===== config.mk =====
export PLATFORM = asap7
export DESIGN_NAME = rv_lsu_flat
export DESIGN_NICKNAME = d
export VERILOG_FILES = /design/src/rtl/rv_lsu_pkg.sv /design/src/rtl/rv_lsu_if.sv /design/src/rtl/rv_lsu_align.sv /design/src/rtl/rv_lsu.sv /design/src/flat_wrapper.sv
export SDC_FILE = /design/constraint.sdc
export NUM_CORES = 1
export LEC_CHECK = 0
export BUFFER_PORTS_ARGS = -buffer_cell BUFx2_ASAP7_75t_R
export CORE_AREA = 1 1 17.3 17.5
export CORNER = BC
export CTS_BUF_LIST = BUFx4_ASAP7_75t_R BUFx8_ASAP7_75t_R
export CTS_CLUSTER_SIZE = 28
export DETAILED_ROUTE_END_ITERATION = 8
export DIE_AREA = 0 0 18.3 18.5
export HOLD_SLACK_MARGIN = 3.0
export PLACE_DENSITY = 0.65
export SLEW_MARGIN = 0
export SYNTH_ARGS = -nofsm -noshare
export SYNTH_HDL_FRONTEND = slang
export SYNTH_HIERARCHICAL = 1
export SYNTH_MINIMUM_KEEP_SIZE = 0
export SYNTH_SLANG_ARGS = --single-unit

===== constraint.sdc =====
# times in ps, capacitances in fF
create_clock -name clk -period 200 [get_ports clk]
set_input_delay 10 -clock clk [delete_from_list [all_inputs] [get_ports clk]]
set_output_delay 10 -clock clk [all_outputs]
set_load 10 [all_outputs]

===== src/rtl/rv_lsu_pkg.sv =====
// rv_lsu_pkg: shared funct3 codes, FSM states, fault causes and access-size decode for the load/store unit
package rv_lsu_pkg;

    localparam logic [2:0] F3_B  = 3'b000;
    localparam logic [2:0] F3_H  = 3'b001;
    localparam logic [2:0] F3_W  = 3'b010;
    localparam logic [2:0] F3_D  = 3'b011;
    localparam logic [2:0] F3_BU = 3'b100;
    localparam logic [2:0] F3_HU = 3'b101;
    localparam logic [2:0] F3_WU = 3'b110;

    typedef enum logic [1:0] {IDLE, BUS, RESP} state_e;

    typedef enum logic [1:0] {
        CAUSE_NONE     = 2'd0,
        CAUSE_MISALIGN = 2'd1,
        CAUSE_ILLEGAL  = 2'd2,
        CAUSE_TIMEOUT  = 2'd3
    } cause_e;

    // log2 of the access size in bytes; unsigned loads share the low bits of their signed twin
    function automatic logic [1:0] f3_size(input logic [2:0] f3);
        return f3[1:0];
    endfunction

    // unsigned codes exist only for loads, and double/word-unsigned only on a 64-bit datapath
    function automatic logic f3_legal(input logic [2:0] f3, input logic we, input logic x64);
        case (f3)
            F3_B, F3_H, F3_W: return 1'b1;
            F3_D:             return x64;
            F3_BU, F3_HU:     return !we;
            F3_WU:            return !we && x64;
            default:          return 1'b0;
        endcase
    endfunction

endpackage


===== src/rtl/rv_lsu_if.sv =====
// rv_lsu_if: req/ack data bus between the load/store unit (master) and data memory (slave)
interface rv_lsu_if #(parameter int XLEN = 32);

    logic              bus_req;
    logic              bus_we;
    logic [XLEN-1:0]   bus_addr;
    logic [XLEN/8-1:0] bus_be;
    logic [XLEN-1:0]   bus_wdata;
    logic              bus_ack;
    logic [XLEN-1:0]   bus_rdata;

    modport master (
        output bus_req, bus_we, bus_addr, bus_be, bus_wdata,
        input  bus_ack, bus_rdata
    );

    modport slave (
        input  bus_req, bus_we, bus_addr, bus_be, bus_wdata,
        output bus_ack, bus_rdata
    );

endinterface


===== src/rtl/rv_lsu_align.sv =====
// rv_lsu_align: byte-lane steering for stores and right-shift plus sign/zero extension for loads
module rv_lsu_align
    import rv_lsu_pkg::*;
#(
    parameter  int XLEN = 32,
    localparam int NB   = XLEN / 8,
    localparam int OW   = $clog2(NB)
) (
    input  logic [2:0]      st_fn3,
    input  logic [OW-1:0]   st_off,
    input  logic [XLEN-1:0] st_data,
    output logic [NB-1:0]   be,
    output logic [XLEN-1:0] st_wdata,
    input  logic [2:0]      ld_fn3,
    input  logic [OW-1:0]   ld_off,
    input  logic [XLEN-1:0] ld_raw,
    output logic [XLEN-1:0] ld_data
);

    logic [XLEN-1:0] sh_w;
    logic [XLEN-1:0] sh_r;

    // store side: enable the lanes covered by the access, shift data into them, zero the rest
    always_comb begin
        be       = '0;
        st_wdata = '0;
        sh_w     = st_data << {st_off, 3'b000};
        for (int i = 0; i < NB; i++) begin
            be[i] = (i >= int'(st_off)) && (i < int'(st_off) + (1 << int'(f3_size(st_fn3))));
            st_wdata[8*i +: 8] = be[i] ? sh_w[8*i +: 8] : 8'h00;
        end
    end

    // load side: bring the addressed lanes down to bit 0, then extend to XLEN
    always_comb begin
        sh_r    = ld_raw >> {ld_off, 3'b000};
        ld_data = sh_r;
        case (ld_fn3)
            F3_B:    ld_data = XLEN'($signed(sh_r[7:0]));
            F3_H:    ld_data = XLEN'($signed(sh_r[15:0]));
            F3_W:    ld_data = XLEN'($signed(sh_r[31:0]));
            F3_BU:   ld_data = XLEN'(sh_r[7:0]);
            F3_HU:   ld_data = XLEN'(sh_r[15:0]);
            F3_WU:   ld_data = XLEN'(sh_r[31:0]);
            default: ld_data = sh_r;
        endcase
    end

endmodule


===== src/rtl/rv_lsu.sv =====
// rv_lsu: load/store unit with req/ack bus, core stall and fault reporting; define LSU_TIMEOUT_EN to abort stuck bus cycles
module rv_lsu
    import rv_lsu_pkg::*;
#(
    parameter int XLEN        = 32,
    parameter int TIMEOUT_CYC = 255
) (
    input  logic            clk,
    input  logic            reset,
    input  logic            mem_read,
    input  logic            mem_write,
    input  logic [2:0]      fn3,
    input  logic [XLEN-1:0] addr,
    input  logic [XLEN-1:0] wdata,
    output logic            stall,
    output logic            done,
    output logic [XLEN-1:0] rdata,
    output logic            err,
    output logic [1:0]      err_cause,
    rv_lsu_if.master        bus
);

    localparam int NB = XLEN / 8;
    localparam int OW = $clog2(NB);

    if ((XLEN != 32 && XLEN != 64) || TIMEOUT_CYC < 1) begin : g_param_check
        $error("rv_lsu: XLEN must be 32 or 64 and TIMEOUT_CYC must be positive");
    end

    state_e          state_q, state_d;
    logic [2:0]      fn3_q, fn3_d;
    logic [OW-1:0]   off_q, off_d;
    logic            bus_req_q, bus_req_d;
    logic            bus_we_q, bus_we_d;
    logic [XLEN-1:0] bus_addr_q, bus_addr_d;
    logic [NB-1:0]   bus_be_q, bus_be_d;
    logic [XLEN-1:0] bus_wdata_q, bus_wdata_d;
    logic            done_q, done_d;
    logic            err_q, err_d;
    cause_e          cause_q, cause_d;
    logic [XLEN-1:0] rdata_q, rdata_d;
`ifdef LSU_TIMEOUT_EN
    localparam int TW = $clog2(TIMEOUT_CYC + 1);
    logic [TW-1:0]   tmo_q, tmo_d;
`endif

    logic            req;
    logic            mis;
    logic [3:0]      sz_mask;
    logic [NB-1:0]   be_c;
    logic [XLEN-1:0] wd_c;
    logic [XLEN-1:0] ld_c;

    rv_lsu_align #(.XLEN(XLEN)) u_align (
        .st_fn3   (fn3),
        .st_off   (addr[OW-1:0]),
        .st_data  (wdata),
        .be       (be_c),
        .st_wdata (wd_c),
        .ld_fn3   (fn3_q),
        .ld_off   (off_q),
        .ld_raw   (bus.bus_rdata),
        .ld_data  (ld_c)
    );

    assign req     = mem_read || mem_write;
    assign sz_mask = (4'd1 << f3_size(fn3)) - 4'd1;
    assign mis     = |(addr[OW-1:0] & sz_mask[OW-1:0]);

    // the core must hold while a request is being accepted or the bus is busy; RESP lets it advance once
    assign stall = (state_q == IDLE && req) || state_q == BUS;

    // next-state: accept and classify in IDLE, wait for ack in BUS, pulse done in RESP
    always_comb begin
        state_d     = state_q;
        fn3_d       = fn3_q;
        off_d       = off_q;
        bus_req_d   = bus_req_q;
        bus_we_d    = bus_we_q;
        bus_addr_d  = bus_addr_q;
        bus_be_d    = bus_be_q;
        bus_wdata_d = bus_wdata_q;
        done_d      = 1'b0;
        err_d       = 1'b0;
        cause_d     = CAUSE_NONE;
        rdata_d     = '0;
`ifdef LSU_TIMEOUT_EN
        tmo_d       = tmo_q;
`endif
        case (state_q)
            IDLE: begin
                if (req) begin
                    fn3_d = fn3;
                    off_d = addr[OW-1:0];
                    if (!f3_legal(fn3, mem_write, XLEN == 64) || (mem_read && mem_write)) begin
                        state_d = RESP;
                        done_d  = 1'b1;
                        err_d   = 1'b1;
                        cause_d = CAUSE_ILLEGAL;
                    end else if (mis) begin
                        state_d = RESP;
                        done_d  = 1'b1;
                        err_d   = 1'b1;
                        cause_d = CAUSE_MISALIGN;
                    end else begin
                        state_d     = BUS;
                        bus_req_d   = 1'b1;
                        bus_we_d    = mem_write;
                        bus_addr_d  = {addr[XLEN-1:OW], {OW{1'b0}}};
                        bus_be_d    = be_c;
                        bus_wdata_d = wd_c;
`ifdef LSU_TIMEOUT_EN
                        tmo_d       = '0;
`endif
                    end
                end
            end
            BUS: begin
                if (bus.bus_ack) begin
                    state_d   = RESP;
                    bus_req_d = 1'b0;
                    done_d    = 1'b1;
                    rdata_d   = bus_we_q ? '0 : ld_c;
                end
`ifdef LSU_TIMEOUT_EN
                else begin
                    tmo_d = tmo_q + TW'(1);
                    if (tmo_d == TW'(TIMEOUT_CYC)) begin
                        state_d   = RESP;
                        bus_req_d = 1'b0;
                        done_d    = 1'b1;
                        err_d     = 1'b1;
                        cause_d   = CAUSE_TIMEOUT;
                    end
                end
`endif
            end
            default: state_d = IDLE;
        endcase
    end

    // state and output registers; reset drops any bus cycle in flight
    always_ff @(posedge clk) begin
        if (reset) begin
            state_q     <= IDLE;
            fn3_q       <= '0;
            off_q       <= '0;
            bus_req_q   <= 1'b0;
            bus_we_q    <= 1'b0;
            bus_addr_q  <= '0;
            bus_be_q    <= '0;
            bus_wdata_q <= '0;
            done_q      <= 1'b0;
            err_q       <= 1'b0;
            cause_q     <= CAUSE_NONE;
            rdata_q     <= '0;
`ifdef LSU_TIMEOUT_EN
            tmo_q       <= '0;
`endif
        end else begin
            state_q     <= state_d;
            fn3_q       <= fn3_d;
            off_q       <= off_d;
            bus_req_q   <= bus_req_d;
            bus_we_q    <= bus_we_d;
            bus_addr_q  <= bus_addr_d;
            bus_be_q    <= bus_be_d;
            bus_wdata_q <= bus_wdata_d;
            done_q      <= done_d;
            err_q       <= err_d;
            cause_q     <= cause_d;
            rdata_q     <= rdata_d;
`ifdef LSU_TIMEOUT_EN
            tmo_q       <= tmo_d;
`endif
        end
    end

    assign done          = done_q;
    assign err           = err_q;
    assign err_cause     = cause_q;
    assign rdata         = rdata_q;
    assign bus.bus_req   = bus_req_q;
    assign bus.bus_we    = bus_we_q;
    assign bus.bus_addr  = bus_addr_q;
    assign bus.bus_be    = bus_be_q;
    assign bus.bus_wdata = bus_wdata_q;

endmodule


===== src/flat_wrapper.sv =====
// flat-port wrapper written by rule: the top's interface ports become plain ports
module rv_lsu_flat import rv_lsu_pkg::*;
#(
    parameter int XLEN        = 32,
    parameter int TIMEOUT_CYC = 255
)
  (clk, reset, mem_read, mem_write, fn3, addr, wdata, stall, done, rdata, err, err_cause, bus_bus_req, bus_bus_we, bus_bus_addr, bus_bus_be, bus_bus_wdata, bus_bus_ack, bus_bus_rdata);
  rv_lsu_if #(.XLEN(XLEN)) bus_i ();
  input  logic clk;
  input  logic reset;
  input  logic mem_read;
  input  logic mem_write;
  input  logic [2:0] fn3;
  input  logic [XLEN-1:0] addr;
  input  logic [XLEN-1:0] wdata;
  output logic stall;
  output logic done;
  output logic [XLEN-1:0] rdata;
  output logic err;
  output logic [1:0] err_cause;
  output wire logic [$bits(bus_i.bus_req)-1:0] bus_bus_req;
  output wire logic [$bits(bus_i.bus_we)-1:0] bus_bus_we;
  output wire logic [$bits(bus_i.bus_addr)-1:0] bus_bus_addr;
  output wire logic [$bits(bus_i.bus_be)-1:0] bus_bus_be;
  output wire logic [$bits(bus_i.bus_wdata)-1:0] bus_bus_wdata;
  input wire logic [$bits(bus_i.bus_ack)-1:0] bus_bus_ack;
  input wire logic [$bits(bus_i.bus_rdata)-1:0] bus_bus_rdata;
  assign bus_bus_req = bus_i.bus_req;
  assign bus_bus_we = bus_i.bus_we;
  assign bus_bus_addr = bus_i.bus_addr;
  assign bus_bus_be = bus_i.bus_be;
  assign bus_bus_wdata = bus_i.bus_wdata;
  assign bus_i.bus_ack = bus_bus_ack;
  assign bus_i.bus_rdata = bus_bus_rdata;
  rv_lsu #(.XLEN(XLEN), .TIMEOUT_CYC(TIMEOUT_CYC)) u_core (.clk(clk), .reset(reset), .mem_read(mem_read), .mem_write(mem_write), .fn3(fn3), .addr(addr), .wdata(wdata), .stall(stall), .done(done), .rdata(rdata), .err(err), .err_cause(err_cause), .bus(bus_i));
endmodule

==> metrics, run 1 <==
status finished, final reports clean; residual DRC count 0; Num CTS Buffers 9; row count 60; CP max FO 16; actual slew at the worst max-slew pin between 100 and 150 ps; NumNets Final between 1k and 1.5k; post-synthesis sequential area ratio 0.390; Pleak between 0.07 and 0.08 uW; final WL ~2300 um; Synth Warn # 34; total negative slack 0 ps; Crit path arrival time ~240 ps; area growth from synthesis to layout 37.9%; required time of the critical path around 250 ps; final-report setup violation count 0; wl on M2 between 800 and 900 um; Initial Utilization 0.315; Ant. Diodes 0; critical path class reg2reg; fillers between 1k and 1.5k; maximum VDD drop ~7 mV; via/cell ratio roughly 6.3; WL M3 approximately 1100 um; M4 Wirelength between 200 and 300 um; GP Congestion 0.569; global-route wire length before repair 3610 um; Clock Latency Late Sink 52 ps; PD cells around 20000 nW/um^2; share of layout cells above drive strength 1 0.605; fmax between 5000 and 6000 MHz; Rel. slew slack 0.686; hold_ws approximately 5.4 ps; Hold Path Class in2reg; clk root buf BUFx4; mean post-synth cell area ~0.12 sq um; CTS tree done; Final Hold Vio Count 0; htree depth 3; die area approximately 340 sq um; GRT Overall Usage 0.0815; crit path launch type register; Buffers on Ports ~210; Resized Gates After CTS 0; WL/cell between 1.5 and 2 um; Routed Antenna Nets 0; Worst setup EP type register; die width roughly 18 um; Max Transition Viols Final 0; vias in the first global route about 7.3k; Die Y roughly 19 um; max-cap violations 0; DRT iter0 DRCs approximately 230; mapped cell area roughly 83 sq um; post-CTS setup repair buffer count 0; CORE AREA 263 sq um; CTS hold repair buffers roughly 150; final setup skew 4.14 ps; DR pass1 iterations 3; clk slew on worst S/H paths around 27 ps; #FFs+latches synth about 110; clk sinks between 100 and 150; Post-Syn Instances a little over 700; CTS Buffer Depth 2; total number of vias about 7.6k; dpl hpwl approximately 1600 um; Ports between 200 and 250; synth unique cells 28; gr ovfl total 0; Final min period ~190 ps; largest net degree at the start of global routing 63; RSZ-0062 raised after global routing no; Period Utilization, post-route 0.959
[path summary, 6_finish.rpt]
check / start / endpoint / slack, ps / cells after the start
hold / removal: bus_bus_rdata[25] / u_core/rdata[25] / 5 / 4
hold reg to reg: u_core/fn3_q[2] / u_core/fn3_q[2] / 56 / 2
setup reg to reg: u_core/off_q[1] / u_core/rdata[19] / 8 / 7
setup / recovery: u_core/off_q[1] / u_core/rdata[19] / 8 / 7
[sequential cells by signal (all words and copies together) (netlist names)]
signal,count
u_core/bus.bus_addr,30
u_core/bus.bus_be,4
u_core/bus.bus_req,1
u_core/bus.bus_wdata,32
u_core/bus.bus_we,1
u_core/done,1
u_core/err,1
u_core/err_cause,2
u_core/fn3_q,3
u_core/off_q,2
u_core/rdata,32
u_core/state_q,2
[cells in the final DEF, fill, tap and decap left out, types with 2 or more instances in the layout]
| cell type | synthesis | routed |
|---|---|---|
| BUFx2 | 48 | 366 |
| AO21x1 | 140 | 140 |
| AND2x2 | 118 | 118 |
| INVx1 | 116 | 116 |
| DFFHQNx1 | 111 | 111 |
| OA211x2 | 82 | 82 |
| BUFx3 | 6 | 20 |
| AND3x1 | 17 | 17 |
| OR3x1 | 14 | 14 |
| OR2x2 | 12 | 12 |
| OR3x2 | 10 | 10 |
| BUFx4 | 0 | 9 |
| BUFx6f | 3 | 8 |
| OA21x2 | 7 | 7 |
| AO22x1 | 6 | 6 |
| NOR2x1 | 5 | 5 |
| AND4x1 | 3 | 3 |
| AO32x1 | 3 | 3 |
| INVx5 | 0 | 2 |
| CKINVDCx10 | 0 | 2 |
| AOI21x1 | 2 | 2 |
| TIELOx1 | 1 | 2 |
| INVx3 | 2 | 2 |
| AO32x2 | 2 | 2 |
[report_power, final]
group	total, uW	switching, uW	internal (uW)
logic	870	458	412
clock network	512	355	157
registers	922	14.4	908
total	2300	828	1480
[final cells by class]
| cell class | instances | area [sq um] | area share |
|---|---|---|---|
| clock buffer | 9 | 0.919 | 0.00803 |
| clock inverter | 7 | 1.78 | 0.0155 |
| inverter | 119 | 5.28 | 0.0461 |
| multi-input combinational | 428 | 40.9 | 0.358 |
| sequential | 111 | 32.4 | 0.283 |
| tap | 120 | 3.50 | 0.0306 |
| tie | 2 | 0.0875 | 0.000764 |
| timing repair buffer | 394 | 29.6 | 0.259 |
[layer usage]
layer  track usage  share of wire  up-vias
M7               0              0        -
M6               0              0        0
M5          0.0227          0.037        0
M4          0.0384           0.11      106
M3           0.163           0.48      457
M2           0.174           0.37     3923
M1               -              -     3064
[per-stage QoR]
step | cells | setup slack, ps | area (sq um) | power, uW | utilization
5_1_grt | 1190 | 1.82 | 114 | 2370 | 0.435
2_1_floorplan | 717 | 10.9 | 83.1 | 1590 | -
4_1_cts | 1186 | 9.44 | 114 | 2310 | 0.434
3_3_place_gp | 1016 | 12.6 | 100 | 1740 | 0.381
6_report | 1190 | 8.23 | 114 | 2300 | 0.435
3_5_place_dp | 1016 | 10.7 | 100 | 1750 | 0.381
[worst max-delay path, stage by stage, from the launching register on]
cell	delay, ps
DFFHQNx1	38
INVx1	22
INVx3	11
BUFx6f	17
AND4x1	13
AO32x2	41
OR3x2	30
AND2x2	15
[synth_stat cells]
cell type  number  area share
AO21x1        140        0.15
AND2x2        118        0.12
INVx1         116       0.061
DFFHQNx1      111        0.39
OA211x2        82        0.12
BUFx2          48       0.042
AND3x1         17       0.018
OR3x1          14       0.015
OR2x2          12       0.013
OR3x2          10       0.012
OA21x2          7      0.0086
AO22x1          6      0.0095
BUFx3           6      0.0063
NOR2x1          5      0.0053
AND4x1          3      0.0037
AO32x1          3      0.0042
BUFx6f          3      0.0053
AO32x2          2      0.0032
AOI21x1         2      0.0028
INVx3           2      0.0018
NAND2x1         2      0.0021
AND2x4          1      0.0018
AO21x2          1      0.0012
AO221x1         1      0.0018
AOI211x1        1      0.0021
INVx2           1     0.00070
OAI21x1         1      0.0014
TIELOx1         1     0.00053
[cells by family after synthesis]
group,synth area share
compound gates,0.298
buf+inv,0.117
flops,0.390
other cells,0.000527
simple gates,0.195
(Power assumes the default switching activity.)
==> run 2: changes to the inputs <==
--- a/config.mk
+++ b/config.mk
@@ -13,7 +13,8 @@
 export DETAILED_ROUTE_END_ITERATION = 8
 export DIE_AREA = 0 0 18.3 18.5
 export HOLD_SLACK_MARGIN = 3.0
-export PLACE_DENSITY = 0.65
+export PLACE_DENSITY = 0.59
+export SETUP_SLACK_MARGIN = 50.0
 export SLEW_MARGIN = 0
 export SYNTH_ARGS = -nofsm -noshare
 export SYNTH_HDL_FRONTEND = slang
==> metrics, run 2 (synthesized netlist as in run 1, its figures left out) <==
status finished, final reports clean; GP Congestion 0.541 (-5.0%); worst hold endpoint u_core/rdata[24]; WL M3 1180 um (+6.9%); Period Utilization, post-route 0.905 (-0.0537); slowest cell delay on critical path 42 ps (about the same); worst r2r path cells 6 (-1); CTS Buffer Depth 2 (unchanged); maximum VDD drop 6.44 mV (-8.1%); die area 339 sq um (unchanged); die width 18.3 um (unchanged); Ports 211 (unchanged); via/cell ratio 6.26 (-1.4%); Post-Layout Cell Count 1225 (+2.9%); residual DRC count 0 (unchanged); PD cells 19900 nW/um^2 (-0.99%); dpl hpwl 1650 um (+0.39%); Clock Latency Late Sink 52 ps (about the same); Final min period 181 ps (-10.7 ps); crit path launch type register; Hold Path Class in2reg; WL/cell 2.05 um (+5.6%); Routed Antenna Nets 0 (unchanged); Num CTS Buffers 9 (unchanged); wl on M2 1030 um (+19%); RSZ-0062 raised after global routing yes; global-route wire length before repair 3800 um (+5.1%); DRT iter0 DRCs 167 (-26%); hold_sp bus_bus_rdata[24]; Max Transition Viols Final 0 (unchanged); NumNets Final 1204 (+3.0%); total number of vias 7663 (+1.5%); CP max FO 16 (unchanged); largest net degree at the start of global routing 35 (-44%); Pwr Total 2420 uW (+5.0%); highest-count cells in the layout ignoring fill and taps BUFx2 (367), AO21x1 (140), INVx1 (114); crit path cell chain INVx2 -> AND2x4 -> AO21x2 -> AO32x2 -> OR3x2 -> AND2x2; htree depth 3 (unchanged); fmax 5520 MHz (+5.9%); Pleak 0.0839 uW (+9.8%); M4 Wirelength 222 um (-13%); Crit path arrival time 233 ps (-11 ps); Worst setup EP type register; final WL 2510 um (+8.7%); clk sinks 111 (unchanged); Ant. Diodes 0 (unchanged); required time of the critical path 252 ps (about the same); Rel. slew slack 0.783 (+0.0969); r2r setup slk 19 ps (+11 ps); Buffers on Ports 208 (unchanged); Die Y 18.5 um (unchanged); area growth from synthesis to layout 46.2%; final setup skew 3.95 ps (-0.182 ps); Final Hold Vio Count 0 (unchanged); clk slew on worst S/H paths 28 ps (about the same); Util after Layout 0.461 (+0.0262); commonest non-fill, non-tap cell in the layout BUFx2; max-cap violations 0 (unchanged); CORE AREA 263 sq um (unchanged); critical path class reg2reg; WHS Path Cells 4 (unchanged); share of layout cells above drive strength 1 0.621 (+0.0161); Initial Utilization 0.315 (unchanged); RR Startpoint u_core/off_q[1]; gr ovfl total 0 (unchanged); capture point of the worst reg-to-reg path u_core/rdata[29]; vias in the first global route 7383 (+1.2%); DR pass1 iterations 4 (+1); final-report setup violation count 0 (unchanged); dpl cells 1014 (-0.20%); row count 60 (unchanged); total negative slack 0 ps (unchanged); Slowest-stage cell, CP DFFHQNx1; actual slew at the worst max-slew pin 69.4 ps (-31.0 ps); clk root buf BUFx4; CTS tree done; GRT Overall Usage 0.0865 (+0.00501)
run 2: cell count changes in the layout (fill, tap and decap cells not counted), moves of 2 or more:
cell / delta
BUFx4f: +3
INVx1: -2
BUFx6f: +17
AND2x2: -8
BUFx3: +2
BUFx12f: +12
AND2x4: +8
run 2: area by class of cell:
type,count,area (sq um)
fill,1382,142
multi-input combinational,428,41.4
timing repair buffer,429,35.8
sequential,111,32.4
inverter,119,5.32
tap,120,3.50
clock inverter,7,1.91
clock buffer,9,0.919
tie,2,0.0875
run 2: timing repair:
action	CTS	global route
setup endpoints to repair	100	108
endpoints found under the hold margin	74	5
pin swaps	1	6
hold buffers	156	5
gates resized for setup	44	36
cloned	9	8
setup buffers	13	4
run 2: metal layers:
layer  global-route usage  part of all wire
M2                  0.196              0.41
M4                 0.0356             0.088
M3                  0.170              0.47
M5                 0.0217             0.034
M6                      0                 0
M7                      0                 0
run 2: report_power, final:
| part | leakage, uW | internal, uW | switching, uW | total (uW) |
|---|---|---|---|---|
| Combinational | 0.0642 | 496 | 485 | 981 |
| Sequential | 0.0182 | 908 | 15.0 | 923 |
| Clock | 0.00155 | 156 | 359 | 515 |
| Total | 0.0839 | 1560 | 859 | 2420 |
run 2: worst max path at each step:
stage / startpoint / to / slack, ps / cells past startpoint
4_1_cts: u_core/off_q[1] / u_core/rdata[29] / 24 / 7
3_3_place_gp: u_core/off_q[1] / u_core/rdata[26] / 21 / 6
3_5_place_dp: u_core/off_q[1] / u_core/rdata[29] / 20 / 7
2_1_floorplan: u_core/off_q[1] / u_core/rdata[18] / 19 / 7
5_1_grt: u_core/off_q[1] / u_core/rdata[29] / 17 / 6
6_report: u_core/off_q[1] / u_core/rdata[29] / 19 / 6
run 2: per-stage QoR:
stage | cell area, sq um | hold slack (ps) | worst slack, ps
final | 121 | 5.69 | 19.0
after global routing | 121 | 3.37 | 17.1
after CTS | 118 | 3.18 | 23.8
after detailed placement | 100 | 22.8 | 20.0
after global placement | 100 | 22.1 | 21.4
after floorplan | 84.1 | 4.73 | 19.1
run 2: worst max-delay path: cells and delay by family (launching register included):
family	cells	cell delay [ps]
flops	1	42
buf+inv	1	11
simple gates	3	61
compound gates	2	59
==> run 3: changes to the inputs <==
--- a/config.mk
+++ b/config.mk
@@ -6,14 +6,14 @@
 export NUM_CORES = 1
 export LEC_CHECK = 0
 export BUFFER_PORTS_ARGS = -buffer_cell BUFx2_ASAP7_75t_R
-export CORE_AREA = 1 1 17.3 17.5
+export CORE_AREA = 1 1 13.8 14
 export CORNER = BC
 export CTS_BUF_LIST = BUFx4_ASAP7_75t_R BUFx8_ASAP7_75t_R
 export CTS_CLUSTER_SIZE = 28
 export DETAILED_ROUTE_END_ITERATION = 8
-export DIE_AREA = 0 0 18.3 18.5
+export DIE_AREA = 0 0 14.8 15
 export HOLD_SLACK_MARGIN = 3.0
-export PLACE_DENSITY = 0.59
+export PLACE_DENSITY = 0.84
 export SETUP_SLACK_MARGIN = 50.0
 export SLEW_MARGIN = 0
 export SYNTH_ARGS = -nofsm -noshare
==> metrics, run 3 (synthesized netlist as in run 1, its figures left out) <==
Buffers on Ports 208 (unchanged); GRT Overall Usage 0.131 (+0.0446); total number of vias 8044 (+5.0%); DR pass1 iterations 4 (unchanged); total negative slack 0 ps (unchanged); share of layout cells above drive strength 1 0.616 (-0.00458); fmax 5760 MHz (+4.3%); NumNets Final 1183 (-1.7%); Rel. slew slack 0.655 (-0.129); crit path launch type register; global-route wire length before repair 3720 um (-2.0%); die width 14.8 um (-19%); maximum VDD drop 6.10 mV (-5.3%); Ant. Diodes 0 (unchanged); die area 222 sq um (-34%); final setup skew 3.52 ps (-0.432 ps); Die Y 15 um (-19%); largest net degree at the start of global routing 70 (+100%); Period Utilization, post-route 0.868 (-0.0372); Initial Utilization 0.513 (+0.198); final-report setup violation count 0 (unchanged); GP Congestion 0.571 (+5.6%); Final min period 174 ps (-7.43 ps); residual DRC count 0 (unchanged); final WL 2480 um (-1.5%); dpl hpwl 1470 um (-11%); CTS tree done; CP max FO 4 (-12); clk sinks 111 (unchanged); Pwr Total 2370 uW (-2.2%); area growth from synthesis to layout 44.2%; commonest non-fill, non-tap cell in the layout BUFx2; htree depth 3 (unchanged); RSZ-0062 raised after global routing yes; clk root buf BUFx4; Ports 211 (unchanged); Worst setup EP type output port; Max Transition Viols Final 0 (unchanged); critical path class reg2out; PD cells 19800 nW/um^2 (-0.84%); Crit path arrival time 164 ps (-69 ps); via/cell ratio 6.83 (+9.2%); status finished, final reports clean; Util after Layout 0.740 (+0.279); CTS Buffer Depth 2 (unchanged); Hold Path Class in2reg; Final Hold Vio Count 0 (unchanged); design area 120 sq um (-1.4%); CORE AREA 162 sq um (-39%); Pleak 0.0852 uW (+1.6%); max-cap violations 0 (unchanged); DRT iter0 DRCs 145 (-13%); actual slew at the worst max-slew pin 111 ps (+41.1 ps); WL/cell 2.10 um (+2.5%); Routed Antenna Nets 0 (unchanged); clk slew on worst S/H paths 25 ps (-3 ps); required time of the critical path 190 ps (-62 ps); row count 47 (-22%); Clock Latency Late Sink 50 ps (-2 ps); gr ovfl total 0 (unchanged); DP Area 99.1 sq um (-1.0%); Num CTS Buffers 9 (unchanged); vias in the first global route 7600 (+2.9%); highest-count cells in the layout ignoring fill and taps BUFx2 (338), AO21x1 (140), INVx1 (111), DFFHQNx1 (111), AND2x2 (103)
## run 3: cell count changes in the layout (fill, tap and decap cells not counted), moves of 2 or more
cell        change
BUFx4f          -3
NAND2x2         +2
CKINVDCx10      -2
AO32x2          +3
BUFx12f         +2
BUFx3           -4
AND2x4          +6
INVx2           +4
BUFx6f          +5
INVx1           -3
AND2x2          -7
INVx3           +3
BUFx2          -29
## run 3: power breakdown
| group | switching [uW] | total, uW | internal, uW |
|---|---|---|---|
| clock network | 300 | 431 | 131 |
| logic | 501 | 1010 | 510 |
| registers | 16.7 | 923 | 907 |
| total | 818 | 2370 | 1550 |
## run 3: worst paths after layout
kind,start,to,slack [ps],cells past startpoint
worst max-delay path,u_core/state_q[0],stall,26,4
worst max register to register,u_core/off_q[1],u_core/rdata[22],28,6
worst min-delay path,wdata[1],u_core/bus.bus_wdata[1],5,4
worst min register to register,u_core/bus.bus_req,u_core/bus.bus_req,47,2
## run 3: layer usage
metal	wire length (um)	global-route usage	vias up	share of wire
M7	0	0	-	0
M6	1	0	0	0.00040
M5	163	0.0603	2	0.066
M4	317	0.0432	165	0.13
M3	1190	0.264	724	0.48
M2	798	0.273	4041	0.32
M1	-	-	3112	-
## run 3: per-stage QoR
| stage | cells | hold slack (ps) | setup WS (ps) |
|---|---|---|---|
| finish | 1178 | 4.86 | 26.4 |
| global route | 1178 | 2.91 | 22.8 |
| CTS | 1174 | 3.50 | 28.8 |
| detailed placement | 982 | 21.9 | 5.26 |
| global placement | 982 | 21.9 | 6.03 |
| floorplan | 717 | 4.73 | 19.1 |
## run 3: final cells by class
| class | instances | area, sq um |
|---|---|---|
| fillers | 688 | 42.0 |
| clock buffers | 9 | 0.919 |
| repair buffers | 401 | 34.7 |
| clock inverters | 7 | 0.583 |
| tie cells | 2 | 0.0875 |
| multi-input cells | 435 | 42.9 |
| inverters | 119 | 5.38 |
| flip-flops and latches | 111 | 32.4 |
| well taps | 94 | 2.74 |
## run 3: worst max-delay path: stages (launching register included)
cell and delay (ps):
DFFHQNx1 48, INVx1 12, OR3x1 20, AND2x2 15, BUFx6f 15
## run 3: timing repair
action                                 CTS  global route
setup buffers                           21             1
gates cloned                            24             3
pin swaps                               23            19
setup endpoints to repair              107           107
endpoints found under the hold margin   62             0
resized for setup                       99            21
hold buffers                           131             0
